## src/rtl/llprefetch_pkg.sv

```systemverilog
// Shared page-manager definitions: default page-number width and a
// constant-foldable ceil(log2) helper used to size counters and pointers.
package llprefetch_pkg;

  localparam int LPSZ_DEF = 8;

  function automatic int clog2(input int value);
    int r;
    r = 0;
    for (int i = 0; i < 31; i++) begin
      if ((32'sd1 <<< i) < value) r = i + 1;
    end
    return r;
  endfunction

endpackage

```

## src/rtl/llprefetch_if.sv

```systemverilog
// Prefetch channel bundle: page request/grant, manager page delivery and the
// packet-writer side. master = prefetcher, slave = manager/writer environment.
interface llprefetch_if
  import llprefetch_pkg::*;
#(
  parameter int lpsz  = LPSZ_DEF,
  parameter int depth = 4
);

  localparam int lw = clog2(depth) + 1;

  logic            pgreq;
  logic            pgack;
  logic            lprq_srdy;
  logic            lprq_drdy;
  logic [lpsz-1:0] lprq_page;
  logic            p_srdy;
  logic            p_drdy;
  logic [lpsz-1:0] p_page;
  logic [lw-1:0]   level;

  modport master (
    output pgreq, lprq_drdy, p_srdy, p_page, level,
    input  pgack, lprq_srdy, lprq_page, p_drdy
  );

  modport slave (
    input  pgreq, lprq_drdy, p_srdy, p_page, level,
    output pgack, lprq_srdy, lprq_page, p_drdy
  );

endinterface

```

## src/rtl/llpf_fifo.sv

```systemverilog
// Local free-page FIFO: register array with power-of-two wrapping pointers
// and an occupancy count. Writes when full and reads when empty are dropped.
module llpf_fifo
  import llprefetch_pkg::*;
#(
  parameter int width = LPSZ_DEF,
  parameter int depth = 4
) (
  input  logic                  clk,
  input  logic                  reset,
  input  logic                  wr_en_i,
  input  logic [width-1:0]      wr_data_i,
  input  logic                  rd_en_i,
  output logic [width-1:0]      rd_data_o,
  output logic [clog2(depth):0] count_o,
  output logic                  full_o
);

  localparam int aw = clog2(depth);
  localparam logic [aw:0] DEPTH_C = (aw + 1)'(depth);

  logic [width-1:0] mem_q [depth];
  logic [aw-1:0]    wr_ptr_q;
  logic [aw-1:0]    rd_ptr_q;
  logic [aw:0]      count_q;
  logic [aw:0]      count_d;
  logic             wr_s;
  logic             rd_s;

  assign wr_s      = wr_en_i && (count_q != DEPTH_C);
  assign rd_s      = rd_en_i && (count_q != '0);
  assign rd_data_o = mem_q[rd_ptr_q];
  assign count_o   = count_q;
  assign full_o    = (count_q == DEPTH_C);

  always_comb begin
    count_d = count_q;
    case ({wr_s, rd_s})
      2'b10:   count_d = count_q + 1'b1;
      2'b01:   count_d = count_q - 1'b1;
      default: count_d = count_q;
    endcase
  end

  // Payload storage needs no reset: entries are only visible while counted.
  always_ff @(posedge clk) begin
    if (wr_s) mem_q[wr_ptr_q] <= wr_data_i;
  end

  always_ff @(posedge clk) begin
    if (reset) begin
      wr_ptr_q <= '0;
      rd_ptr_q <= '0;
      count_q  <= '0;
    end else begin
      if (wr_s) wr_ptr_q <= wr_ptr_q + 1'b1;
      if (rd_s) rd_ptr_q <= rd_ptr_q + 1'b1;
      count_q <= count_d;
    end
  end

endmodule

```

## src/rtl/llprefetch.sv

```systemverilog
// Free-page prefetcher: keeps buffered + outstanding pages at the buffer depth
// by requesting pages from the link-list manager and queuing them locally.
module llprefetch
  import llprefetch_pkg::*;
#(
  parameter int lpsz  = LPSZ_DEF,
  parameter int depth = 4
) (
  input  logic          clk,
  input  logic          reset,
  llprefetch_if.master  pf
);

  localparam int lw = clog2(depth) + 1;
  localparam logic [lw:0] DEPTH_C = (lw + 1)'(depth);

  logic [lw-1:0]   outstanding_q;
  logic [lw-1:0]   outstanding_d;
  logic            rst_q;
  logic [lw-1:0]   count_s;
  logic            full_s;
  logic [lpsz-1:0] head_s;
  logic [lw:0]     credit_s;
  logic            grant_s;
  logic            recv_s;
  logic            rd_s;

  // Outputs derive only from registers; rst_q holds pgreq low through reset.
  assign credit_s     = {1'b0, count_s} + {1'b0, outstanding_q};
  assign pf.pgreq     = !rst_q && (credit_s < DEPTH_C);
  assign pf.lprq_drdy = (outstanding_q != '0) && !full_s;
  assign pf.p_srdy    = (count_s != '0);
  assign pf.p_page    = pf.p_srdy ? head_s : '0;
  assign pf.level     = count_s;

  assign grant_s = pf.pgreq && pf.pgack;
  assign recv_s  = pf.lprq_srdy && pf.lprq_drdy;
  assign rd_s    = pf.p_srdy && pf.p_drdy;

  always_comb begin
    outstanding_d = outstanding_q;
    if (grant_s && !recv_s) begin
      outstanding_d = outstanding_q + 1'b1;
    end else if (recv_s && !grant_s) begin
      outstanding_d = outstanding_q - 1'b1;
    end else begin
      outstanding_d = outstanding_q;
    end
  end

  always_ff @(posedge clk) begin
    if (reset) begin
      rst_q         <= 1'b1;
      outstanding_q <= '0;
    end else begin
      rst_q         <= 1'b0;
      outstanding_q <= outstanding_d;
    end
  end

  llpf_fifo #(
    .width (lpsz),
    .depth (depth)
  ) u_fifo (
    .clk       (clk),
    .reset     (reset),
    .wr_en_i   (recv_s),
    .wr_data_i (pf.lprq_page),
    .rd_en_i   (rd_s),
    .rd_data_o (head_s),
    .count_o   (count_s),
    .full_o    (full_s)
  );

endmodule
```

## src/flat_wrapper.sv

```systemverilog
// flat-port wrapper written by rule: the top's interface ports become plain ports
module llprefetch_flat import llprefetch_pkg::*;
#(
  parameter int lpsz  = LPSZ_DEF,
  parameter int depth = 4
)
  (clk, reset, pf_pgreq, pf_lprq_drdy, pf_p_srdy, pf_p_page, pf_level, pf_pgack, pf_lprq_srdy, pf_lprq_page, pf_p_drdy);
  llprefetch_if #(.lpsz(lpsz), .depth(depth)) pf_i ();
  input  logic clk;
  input  logic reset;
  output wire logic [$bits(pf_i.pgreq)-1:0] pf_pgreq;
  output wire logic [$bits(pf_i.lprq_drdy)-1:0] pf_lprq_drdy;
  output wire logic [$bits(pf_i.p_srdy)-1:0] pf_p_srdy;
  output wire logic [$bits(pf_i.p_page)-1:0] pf_p_page;
  output wire logic [$bits(pf_i.level)-1:0] pf_level;
  input wire logic [$bits(pf_i.pgack)-1:0] pf_pgack;
  input wire logic [$bits(pf_i.lprq_srdy)-1:0] pf_lprq_srdy;
  input wire logic [$bits(pf_i.lprq_page)-1:0] pf_lprq_page;
  input wire logic [$bits(pf_i.p_drdy)-1:0] pf_p_drdy;
  assign pf_pgreq = pf_i.pgreq;
  assign pf_lprq_drdy = pf_i.lprq_drdy;
  assign pf_p_srdy = pf_i.p_srdy;
  assign pf_p_page = pf_i.p_page;
  assign pf_level = pf_i.level;
  assign pf_i.pgack = pf_pgack;
  assign pf_i.lprq_srdy = pf_lprq_srdy;
  assign pf_i.lprq_page = pf_lprq_page;
  assign pf_i.p_drdy = pf_p_drdy;
  llprefetch #(.lpsz(lpsz), .depth(depth)) u_core (.clk(clk), .reset(reset), .pf(pf_i));
endmodule
```

## config.mk

```make
export PLATFORM = ihp-sg13g2
export DESIGN_NAME = llprefetch_flat
export DESIGN_NICKNAME = d
export VERILOG_FILES = /design/src/rtl/llprefetch_pkg.sv /design/src/rtl/llprefetch_if.sv /design/src/rtl/llpf_fifo.sv /design/src/rtl/llprefetch.sv /design/src/flat_wrapper.sv
export SDC_FILE = /design/constraint.sdc
export NUM_CORES = 1
export LEC_CHECK = 0
export BUFFER_PORTS_ARGS = -buffer_cell sg13g2_buf_2
export CORE_MARGIN = 20
export CORE_UTILIZATION = 57
export CTS_CLUSTER_DIAMETER = 30
export CTS_CLUSTER_SIZE = 7
export DETAILED_ROUTE_END_ITERATION = 6
export PLACE_DENSITY = 0.86
export SYNTH_ARGS = -nofsm -noshare
export SYNTH_HDL_FRONTEND = slang
export SYNTH_SLANG_ARGS = --single-unit
```

## constraint.sdc

```tcl
create_clock -name clk -period 1.5 [get_ports clk]
set_input_delay 0.225 -clock clk [delete_from_list [all_inputs] [get_ports clk]]
set_output_delay 0.225 -clock clk [all_outputs]
set_load 0.05 [all_outputs]
```

==> impl_results.md, run 1 <==
* Leakage at 147 nW
* Tot GR Track Use at 5.56%
* Max Cap Viol at 0
* Most frequent cells in the layout: dfrbpq_1 (45), tiehi (45), mux2_1 (34), buf_2 (29), nor2_1 (13)
* Fillers at 309
* Crit Path Max Fanout at 6
* First-pass GRT wire length at 9510 um
* HP Class: in2reg
* Seq/Total Area, Yosys at 55.2%
* Core Area at 0.00663 mm2
* Fmax at 728 MHz
* CTS max path bufs at 2
* Row cnt at 21
* GR Util Metal2 at 14.5%
* Die width at 124 um
* Vias post-DR at 1360
* Flop2flop setup slack at between 0.1 and 0.15 ns
* Critical path buffer and inverter count at 2
* Non-filler cells, final at between 200 and 300
* #FFs+latches synth at 45
* Die area at between 0.015 and 0.02 mm2
* Port bufs at 26
* CP Data Arrival Time at ~1.5 ns
* 1st-iter DRT viols at 44
* DRC viols at 0
* Synth warn at 1
* Clk Latency, worst-skew pair at 0.23 ns
* Max stage delay on crit path at 0.34 ns
* Max-slew headroom at a little over four fifths
* Final hold violations at 0
* Setup TNS at 0 ns
* Placed cells at roughly 240
* GR Layer Usage Metal3 at about 8.5%
* CP cell instances: inv_8 > a221oi_1 > nand2_2 > or2_1 > buf_2 > mux2_1
* Placed standard-cell area at 0.00449 mm2
* Status: finished clean
* Mapped Cells at between 150 and 200
* GR Overflow Total at 0
* Worst r2r src: u_core.outstanding_q[0]
* HPWL Detailed at 4410 um
* Worst Hold Depth at 1
* Final Setup Violations at 0
* Clk slew on worst S/H paths at around 0.040 ns
* Worst slack, placed at 0.157 ns
* Antenna viol nets, final at 0
* Chip Height at about 120 um
* Post-Syn Area per Cell at ~23 um2
* Antenna violations before repair at 0
* Hold path startpoint: reset
* CTS root buffer: buf_4
* P per Cell Area at roughly 560 mW/mm2
* Period utilization at 91.6%
* Fin. max-slew vios at 0
* Critical path startpoint category: flop
* Routed WL at 5940 um
* Actual slew at the worst max-slew pin at roughly 0.38 ns
* Wire length per cell at 23.2 um
* Final Util at 70.3%
* Max-fanout violation count at 0
* Final Skew at about 0.0051 ns
* Starting density of the core at approximately 60%
* R2R Path End: u_core.u_fifo.mem_q[1][6]
* Kind of critical path: reg2reg
* Worst Path Required at approximately 1.6 ns
* Mapped cell area at 0.00400 mm2
* FF-to-FF path depth at 6
* H-tree Lvls at 3
* Placer congestion estimate at between 0.4 and 0.5
* Area Overhead vs Synth at 16.7%
* PnR worst setup slack at 0.126 ns
* Largest net degree at the start of global routing at 9
* Cell variety after synth at 32
* Antenna Cells at 0
* Cell area after layout at about 0.0047 mm2
* CP max-delay cell: a221oi_1
* Top-Level Pins at 27
* Drt first pass iters at 4
* Hold Path End: u_core.rst_q
* N_taps at 0
* Crit. End Element: flop
* Metal4 Usage GRT at 0%
* Final net count at 268
* Layout cell share with drive strength beyond 1 at 17.2%
* CTS tree: built
* Family with the most delay on the worst path: compound AO/OA/AOI/OAI gates
* Vias in the first global route at 1472
* Cts bufs inserted at 9
* Via/cell ratio at between 5 and 6
* RSZ-0062 raised after global routing: false
* Period minus WS final at 1.37 ns
* Grt peak-use layer: Metal2
* CTS Sinks at 45
* Max rail drop VDD at roughly 3000 uV
* Number of hold buffers added after CTS at 0
[layout make-up]
| class | instances | area (um2) | area share [%] |
|---|---|---|---|
| multi-input cells | 111 | 1600 | 34.3 |
| clock inverters | 3 | 16.3 | 0.350 |
| inverters | 5 | 39.9 | 0.856 |
| flip-flops and latches | 45 | 2200 | 47.3 |
| clock buffers | 9 | 131 | 2.80 |
| tie cells | 45 | 327 | 7.00 |
| repair buffers | 38 | 345 | 7.39 |
[report_power, final]
part / total [mW] / switching (mW) / internal, mW
combinational: 0.309 / 0.119 / 0.190
sequential: 1.84 / 0.0470 / 1.79
clock: 0.479 / 0.253 / 0.226
total: 2.63 / 0.418 / 2.21
[cells in the mapped netlist]
| cell | instances | share of area, % |
|---|---|---|
| xnor2_1 | 3 | 1.1 |
| nand3_1 | 4 | 0.91 |
| nor2_1 | 13 | 2.4 |
| a21o_1 | 2 | 0.64 |
| nand2b_1 | 4 | 0.91 |
| nor2b_1 | 11 | 2.5 |
| buf_16 | 1 | 1.1 |
| xor2_1 | 2 | 0.73 |
| a221oi_1 | 2 | 0.73 |
| a21oi_1 | 8 | 1.8 |
| tiehi | 1 | 0.18 |
| inv_8 | 1 | 0.45 |
| nand2_2 | 2 | 0.54 |
| nor4_1 | 1 | 0.27 |
| and4_1 | 1 | 0.36 |
| nor2_2 | 1 | 0.27 |
| or2_1 | 1 | 0.23 |
| buf_8 | 1 | 0.59 |
| nor3_1 | 2 | 0.45 |
| and2_1 | 1 | 0.23 |
| o21ai_1 | 3 | 0.68 |
| buf_1 | 3 | 0.54 |
| dfrbpq_1 | 45 | 55 |
| nor3_2 | 1 | 0.41 |
| nand3b_1 | 3 | 0.95 |
| mux2_1 | 34 | 15 |
| nand2_1 | 2 | 0.36 |
| buf_4 | 3 | 1.1 |
| a22oi_1 | 2 | 0.54 |
| buf_2 | 1 | 0.23 |
| inv_1 | 4 | 0.54 |
| mux4_1 | 8 | 7.6 |
[cell families (layout without fill, tap and decap cells)]
kind of cell	count (synthesis)	in the layout	share of synthesized area, %
flip-flops	45	45	55.2
multiplexers	42	42	23.1
AND/OR/NAND/NOR	47	47	10.8
XOR/XNOR	5	5	1.82
AO/OA/AOI/OAI	17	17	4.40
buffers and inverters	14	55	4.59
other	1	45	0.182
[layer usage]
layer	wire (um)	up-vias
Metal2	3340	580
Metal1	-	774
Metal3	2570	6
Metal5	0	-
Metal4	23	0
[worst max-delay path by stage]
stage / start / endpoint / slack (ns) / cells past startpoint
after floorplan: u_core.u_fifo.count_o[0] / u_core.outstanding_q[1] / 0.08 / 6
after global placement: u_core.outstanding_q[0] / u_core.u_fifo.mem_q[2][1] / 0.19 / 5
after detailed placement: u_core.outstanding_q[0] / u_core.u_fifo.mem_q[3][7] / 0.16 / 5
after CTS: u_core.u_fifo.count_o[0] / pf_p_page[0] / 0.004 / 5
after global routing: u_core.u_fifo.count_o[0] / pf_p_page[0] / 0.01 / 6
final: u_core.outstanding_q[0] / u_core.u_fifo.mem_q[1][6] / 0.13 / 6
[state kept, by name, summed over array words and instances, names as in the netlist, named ones only]
register and cells:
u_core.u_fifo.wr_ptr_q 2, u_core.u_fifo.count_o 3, u_core.u_fifo.mem_q 32, u_core.u_fifo.rd_ptr_q 2
u_core.rst_q 1, u_core.outstanding_q 3
[through the flow]
step | total power [mW] | hold slack [ns]
finish | 2.63 | 0.119
global route | 2.71 | 0.0904
CTS | 2.64 | 0.108
detailed placement | 2.16 | 0.311
global placement | 2.15 | 0.309
floorplan | 2.10 | 0.257
[what timing repair did]
item,CTS,global route
resized for setup,0,0
setup buffers,0,2
endpoints found under the hold margin,0,0
setup endpoints to repair,0,4
No activity file was read; power rests on OpenSTA's default activity.
==> inputs of run 2 (changes only) <==
--- a/config.mk
+++ b/config.mk
@@ -7,11 +7,11 @@
 export LEC_CHECK = 0
 export BUFFER_PORTS_ARGS = -buffer_cell sg13g2_buf_2
 export CORE_MARGIN = 20
-export CORE_UTILIZATION = 57
+export CORE_UTILIZATION = 50
 export CTS_CLUSTER_DIAMETER = 30
 export CTS_CLUSTER_SIZE = 7
 export DETAILED_ROUTE_END_ITERATION = 6
-export PLACE_DENSITY = 0.86
+export PLACE_DENSITY = 0.77
 export SYNTH_ARGS = -nofsm -noshare
 export SYNTH_HDL_FRONTEND = slang
 export SYNTH_SLANG_ARGS = --single-unit
==> impl_results.md, run 2 (same netlist as run 1, synthesis figures left out) <==
* CP Data Arrival Time at between 1 and 1.5 ns
* Kind of critical path: reg2reg
* Register area at about 0.0022 mm2
* Vias in the first global route at 1530
* CTS tree: built
* Clk slew on worst S/H paths at about 0.050 ns
* Worst hold slack at 0.109 ns
* Hold path startpoint: reset
* N_taps at 0
* Flop2flop setup slack at 0.15 ns
* Routed WL at 5960 um
* Area Overhead vs Synth at 16.6%
* Cts bufs inserted at 9
* First-pass GRT wire length at approximately 9600 um
* Final Setup Violations at 0
* Die area at ~0.017 mm2
* P per Cell Area at ~560 mW/mm2
* Period minus WS final at 1.35 ns
* Crit Path Max Fanout at 7
* Max rail drop VDD at between 7000 and 8000 uV
* DRC viols at 0
* CTS root buffer: buf_4
* Actual slew at the worst max-slew pin at 0.325 ns
* H-tree Lvls at 3
* Hold Path End: u_core.rst_q
* Worst r2r src: u_core.outstanding_q[1]
* Placer congestion estimate at 0.478
* Vias post-DR at 1380
* GR Overflow Total at 0
* Final Util at 63.1%
* Max-slew headroom at 87.0%
* Metal3 wire length at 2590 um
* Metal4 WL at 54 um
* Worst Path Required at 1.61 ns
* Core Area at between 0.007 and 0.008 mm2
* Antenna violations before repair at 0
* Area of the multi-input gates at between 0.0015 and 0.002 mm2
* Largest net degree at the start of global routing at 9
* Antenna Cells at 0
* Period utilization at between 90 and 100%
* Status: finished clean
* Final hold violations at 0
* Final Skew at ~0.0052 ns
* Drt first pass iters at 4
* Leakage at 198 nW
* CTS Sinks at 45
* Metal2 WL at 3310 um
* Fin. max-slew vios at 0
* Tot GR Track Use at 5.38%
* Max Cap Viol at 0
* Port bufs at 26
* Most frequent cells in the layout: dfrbpq_1 (45), tiehi (45), mux2_1 (34), buf_2 (28), nor2_1 (13)
* Setup TNS at 0 ns
* Starting density of the core at a little over half
* Wire length per cell at 23.1 um
* Antenna viol nets, final at 0
* HP Class: in2reg
* Max reg flops at 32
* RSZ-0062 raised after global routing: false
* Critical path startpoint category: flop
* Total Power Consumption at 2.63 mW
* CTS max path bufs at 2
* Fillers at 351
* Final net count at 270
* Die width at around 130 um
* HPWL Detailed at 4420 um
* Worst Hold Depth at 1
* Row cnt at 22
* Clk Latency, worst-skew pair at 0.23 ns
* Non-filler cells, final at 258
* Chip Height at 129 um
* R2R Path End: u_core.u_fifo.mem_q[1][3]
* Via/cell ratio at 5.35
* 1st-iter DRT viols at 61
* Number of hold buffers added after CTS at 0
* Largest Register: u_core.u_fifo.mem_q
* FF-to-FF path depth at 6
* Top-Level Pins at 27
* Layout cell share with drive strength beyond 1 at 16.3%
* Crit. End Element: flop
* Placed cells at 244
* Max-fanout violation count at 0
* Fmax at around 740 MHz
==> run 2: cell types whose count changed in the layout (fill, tap and decap cells not counted), sizes merged <==
cell / change
buf: +2
==> run 2: what timing repair did <==
item | in CTS | in global routing
endpoints found under the hold margin | 0 | 0
setup buffers | 0 | 2
endpoints found under the setup margin | 0 | 4
resized for setup | 0 | 0
==> run 2: power breakdown <==
| part | internal (mW) | switching [mW] |
|---|---|---|
| clock network | 0.226 | 0.260 |
| logic | 0.187 | 0.116 |
| registers | 1.79 | 0.0447 |
| total | 2.20 | 0.421 |
==> run 2: metrics by stage <==
stage	setup WS [ns]	cell area [um2]
after floorplan	0.0768	4310
after global placement	0.232	4500
after detailed placement	0.174	4500
after CTS	0.00907	4640
after global routing	0.00952	4660
final	0.147	4660
==> run 2: how the worst max path moves through the flow <==
stage / cells past startpoint / start / slack [ns] / endpoint
2_1_floorplan: 6 / u_core.u_fifo.count_o[0] / 0.08 / u_core.outstanding_q[1]
3_3_place_gp: 5 / u_core.outstanding_q[0] / 0.23 / u_core.u_fifo.mem_q[3][0]
3_5_place_dp: 6 / u_core.outstanding_q[1] / 0.17 / u_core.u_fifo.mem_q[1][1]
4_1_cts: 5 / u_core.u_fifo.count_o[1] / 0.009 / pf_p_srdy
5_1_grt: 6 / u_core.outstanding_q[1] / 0.01 / u_core.u_fifo.count_o[1]
6_report: 6 / u_core.outstanding_q[1] / 0.15 / u_core.u_fifo.mem_q[1][3]
==> run 2: final cells by class <==
type | count | area share (%)
sequential | 45 | 47.3
multi-input combinational | 111 | 34.3
timing repair buffer | 40 | 7.32
tie | 45 | 7.01
clock buffer | 9 | 2.80
inverter | 5 | 0.857
clock inverter | 3 | 0.350
==> run 2: layer usage <==
| layer | up-vias | track usage [%] | part of all wire (%) |
|---|---|---|---|
| Metal5 | - | 0 | 0 |
| Metal4 | 0 | 0 | 0.91 |
| Metal3 | 7 | 8.65 | 43 |
| Metal2 | 596 | 13.4 | 56 |
| Metal1 | 777 | - | - |
==> run 2: worst max-delay path, stage by stage (launching register included) <==
cell and delay, ns:
dfrbpq_1 0.25, nor2_1 0.10, a221oi_1 0.30, nand2_2 0.11, or2_1 0.18, buf_2 0.16
mux2_1 0.15
==> inputs of run 3 (changes only) <==
--- a/config.mk
+++ b/config.mk
@@ -5,6 +5,7 @@
 export SDC_FILE = /design/constraint.sdc
 export NUM_CORES = 1
 export LEC_CHECK = 0
+export ABC_AREA = 1
 export BUFFER_PORTS_ARGS = -buffer_cell sg13g2_buf_2
 export CORE_MARGIN = 20
 export CORE_UTILIZATION = 50
==> impl_results.md, run 3 <==
* Leakage at 203 nW
* GR Overflow Total at 0
* Setup TNS at 0 ns
* Max stage delay on crit path at 0.23 ns
* Worst hold slack at 0.0978 ns
* Clock power share at 11.0%
* Die area at 0.0170 mm2
* Sequential power share at between 50% and 60%
* Net Sw Frac at between 30% and 40%
* CTS tree: built
* Wire length per cell at 18.4 um
* Family with the most delay on the worst path: buffers and inverters
* Row cnt at 23
* Tot GR Track Use at 5.58%
* CTS Sinks at 45
* CP cell instances: nor2_2 > inv_1 > nor2_2 > buf_1 > a21oi_1 > buf_2
* Total Power Consumption at 4.44 mW
* Hold Path End: u_core.rst_q
* P per Cell Area at 924 mW/mm2
* HPWL Detailed at about 5000 um
* Starting density of the core at 52.3%
* Top cell type's share of synthesized area at between 50 and 60%
* Most frequent cells in the layout: dfrbpq_1 (45), tiehi (45), nand2_1 (39), o21ai_1 (36), inv_1 (33)
* Die width at 130 um
* Largest Register: u_core.u_fifo.mem_q
* Cell area after layout at approximately 0.0048 mm2
* Synth warn at 1
* Post CTS Setup Buffer Count at 0
* Fmax at 716 MHz
* Period utilization at 93.1%
* Kind of critical path: reg2out
* Status: finished clean
* H-tree Lvls at 3
* First-pass GRT wire length at 10800 um
* CTS root buffer: buf_4
* Final Setup Violations at 0
* Max-slew headroom at 92.0%
* Hold path startpoint: reset
* Switching pwr at 1.42 mW
* Largest net degree at the start of global routing at 9
* Max Cap Viol at 0
* FF-to-FF path depth at 8
* Period minus WS final at 1.40 ns
* Grt peak-use layer: Metal2
* Vias in the first global route at 1899
* Post-synth top cells: dfrbpq_1 (45), nand2_1 (39), o21ai_1 (36), inv_1 (30), a21oi_1 (29)
* Clk Latency, worst-skew pair at 0.23 ns
* Routed WL at around 6600 um
* Port bufs at 26
* N_taps at 0
* Antenna viol nets, final at 0
* Worst Hold Depth at 1
* DRC viols at 0
* Actual slew at the worst max-slew pin at about 0.2 ns
* Internal power at 3.02 mW
* PnR worst setup slack at approximately 0.10 ns
* Crit Path Max Fanout at 8
* R2R Path End: u_core.outstanding_q[2]
* Worst Path Required at approximately 1.3 ns
* Core Area at 0.00780 mm2
* HP Class: in2reg
* Top-Level Pins at 27
* Max-fanout violation count at 0
* GR Layer Usage Metal3 at 8.73%
* CP Data Arrival Time at 1.17 ns
* Mapped Cells at 267
* Seq/Total Area, Yosys at 54.0%
* Leading area contributor after synthesis: dfrbpq_1
* Antenna violations before repair at 0
* Post-cts gate resize count at 0
* Final hold violations at 0
* Final Skew at 0.00517 ns
* RSZ-0062 raised after global routing: false
* Cts bufs inserted at 9
* Max reg flops at 32
* Mapped cell area at 0.00408 mm2
* GR Util Metal2 at 14.3%
* #FFs+latches synth at 45
* Metal4 Usage GRT at 0%
* Antenna Cells at 0
* Flop2flop setup slack at 0.29 ns
* Synth top area cells: dfrbpq_1 (54%), o21ai_1 (8.0%), nand2_1 (6.9%)
* Cell variety after synth at 26
* Layout cell share with drive strength beyond 1 at 15.7%
* 1st-iter DRT viols at 86
* Predominant post-synthesis flop cell: dfrbpq_1
* Worst Setup SP: u_core.u_fifo.count_o[0]
* Crit. End Element: primary output
* CP max-delay cell: dfrbpq_1
* Fin. max-slew vios at 0
* Area Overhead vs Synth at 17.8%
* Number of hold buffers added after CTS at 0
* Via/cell ratio at around 5.1
* Worst slack, placed at 0.307 ns
* Chip Height at 130 um
* Comb power frac at 33.7%
* Clk slew on worst S/H paths at 0.05 ns
* Critical Path Most Common Cell: nor2_2
* Placer congestion estimate at 0.498
* Drt first pass iters at 4
* CTS max path bufs at 2
* Placed standard-cell area at approximately 0.0047 mm2
* Count leader, synth: dfrbpq_1
* Max rail drop VDD at 5780 uV
* Critical path startpoint category: flop
* Post-Syn Area per Cell at 15.3 um2
* Critical path buffer and inverter count at 3
* Worst r2r src: u_core.u_fifo.count_o[0]
* Final net count at approximately 370
* Vias post-DR at roughly 1800
[run 3: cell count changes after synthesis, moves of 6 or more]
cell and delta:
nor2b_1 -10, nand3_1 +11, o21ai_1 +33, nand2b_1 +12, inv_1 +26, nand2_1 +37
a21oi_1 +21, mux2_1 -34, mux4_1 -8, nor2_2 +6
[run 3: layout make-up]
class / count / area (um2)
Tie cell: 45 / 327
Inverter: 34 / 196
Clock buffer: 9 / 131
Sequential cell: 45 / 2200
Fill cell: 436 / 3000
Clock inverter: 3 / 16.3
Timing Repair Buffer: 44 / 368
Multi-Input combinational cell: 177 / 1570
[run 3: worst max path at each step]
stage                         endpoint  slack (ns)  cells after the start
2_1_floorplan             pf_p_page[2]        0.26                      6
3_3_place_gp   u_core.outstanding_q[1]        0.35                      9
3_5_place_dp   u_core.outstanding_q[1]        0.31                      9
4_1_cts                   pf_p_page[2]        0.08                      6
5_1_grt                   pf_p_page[2]      0.0001                      6
6_report                  pf_p_page[4]        0.10                      6
[run 3: power groups by stage]
stage	sequential, mW	clock, mW	combinational (mW)
CTS	2.46	0.509	1.51
global route	2.49	0.555	1.66
finish	2.46	0.490	1.50
floorplan	2.47	0	1.11
detailed placement	2.48	0	1.50
global placement	2.47	0	1.47
[run 3: worst register-to-register path: stages, from the launching register on]
cell,delay [ns]
dfrbpq_1,0.23
nor2_2,0.11
nand2_2,0.07
nand3_1,0.10
buf_1,0.16
nand2_1,0.12
nand2_1,0.07
nand3_1,0.11
a21oi_1,0.10
[run 3: per-layer routing]
metal,wire length [um],vias to the layer above
Metal1,-,1032
Metal5,0,-
Metal2,3670,763
Metal3,2810,15
Metal4,88,0
[run 3: cell families (layout without fill, tap and decap cells)]
logic type             after synthesis  in the layout  synth area share [%]
AO/OA/AOI/OAI                       66             66                  14.8
buffers and inverters               44             90                  7.43
XOR/XNOR                             2              2                 0.711
other                                1             45                 0.178
flip-flops                          45             45                  54.0
AND/OR/NAND/NOR                    109            109                  22.9
[run 3: per-stage QoR]
stage	std cells	utilization (%)
floorplan	311	-
global placement	345	59.7
detailed placement	345	59.7
CTS	357	61.6
global route	357	61.6
finish	357	61.6
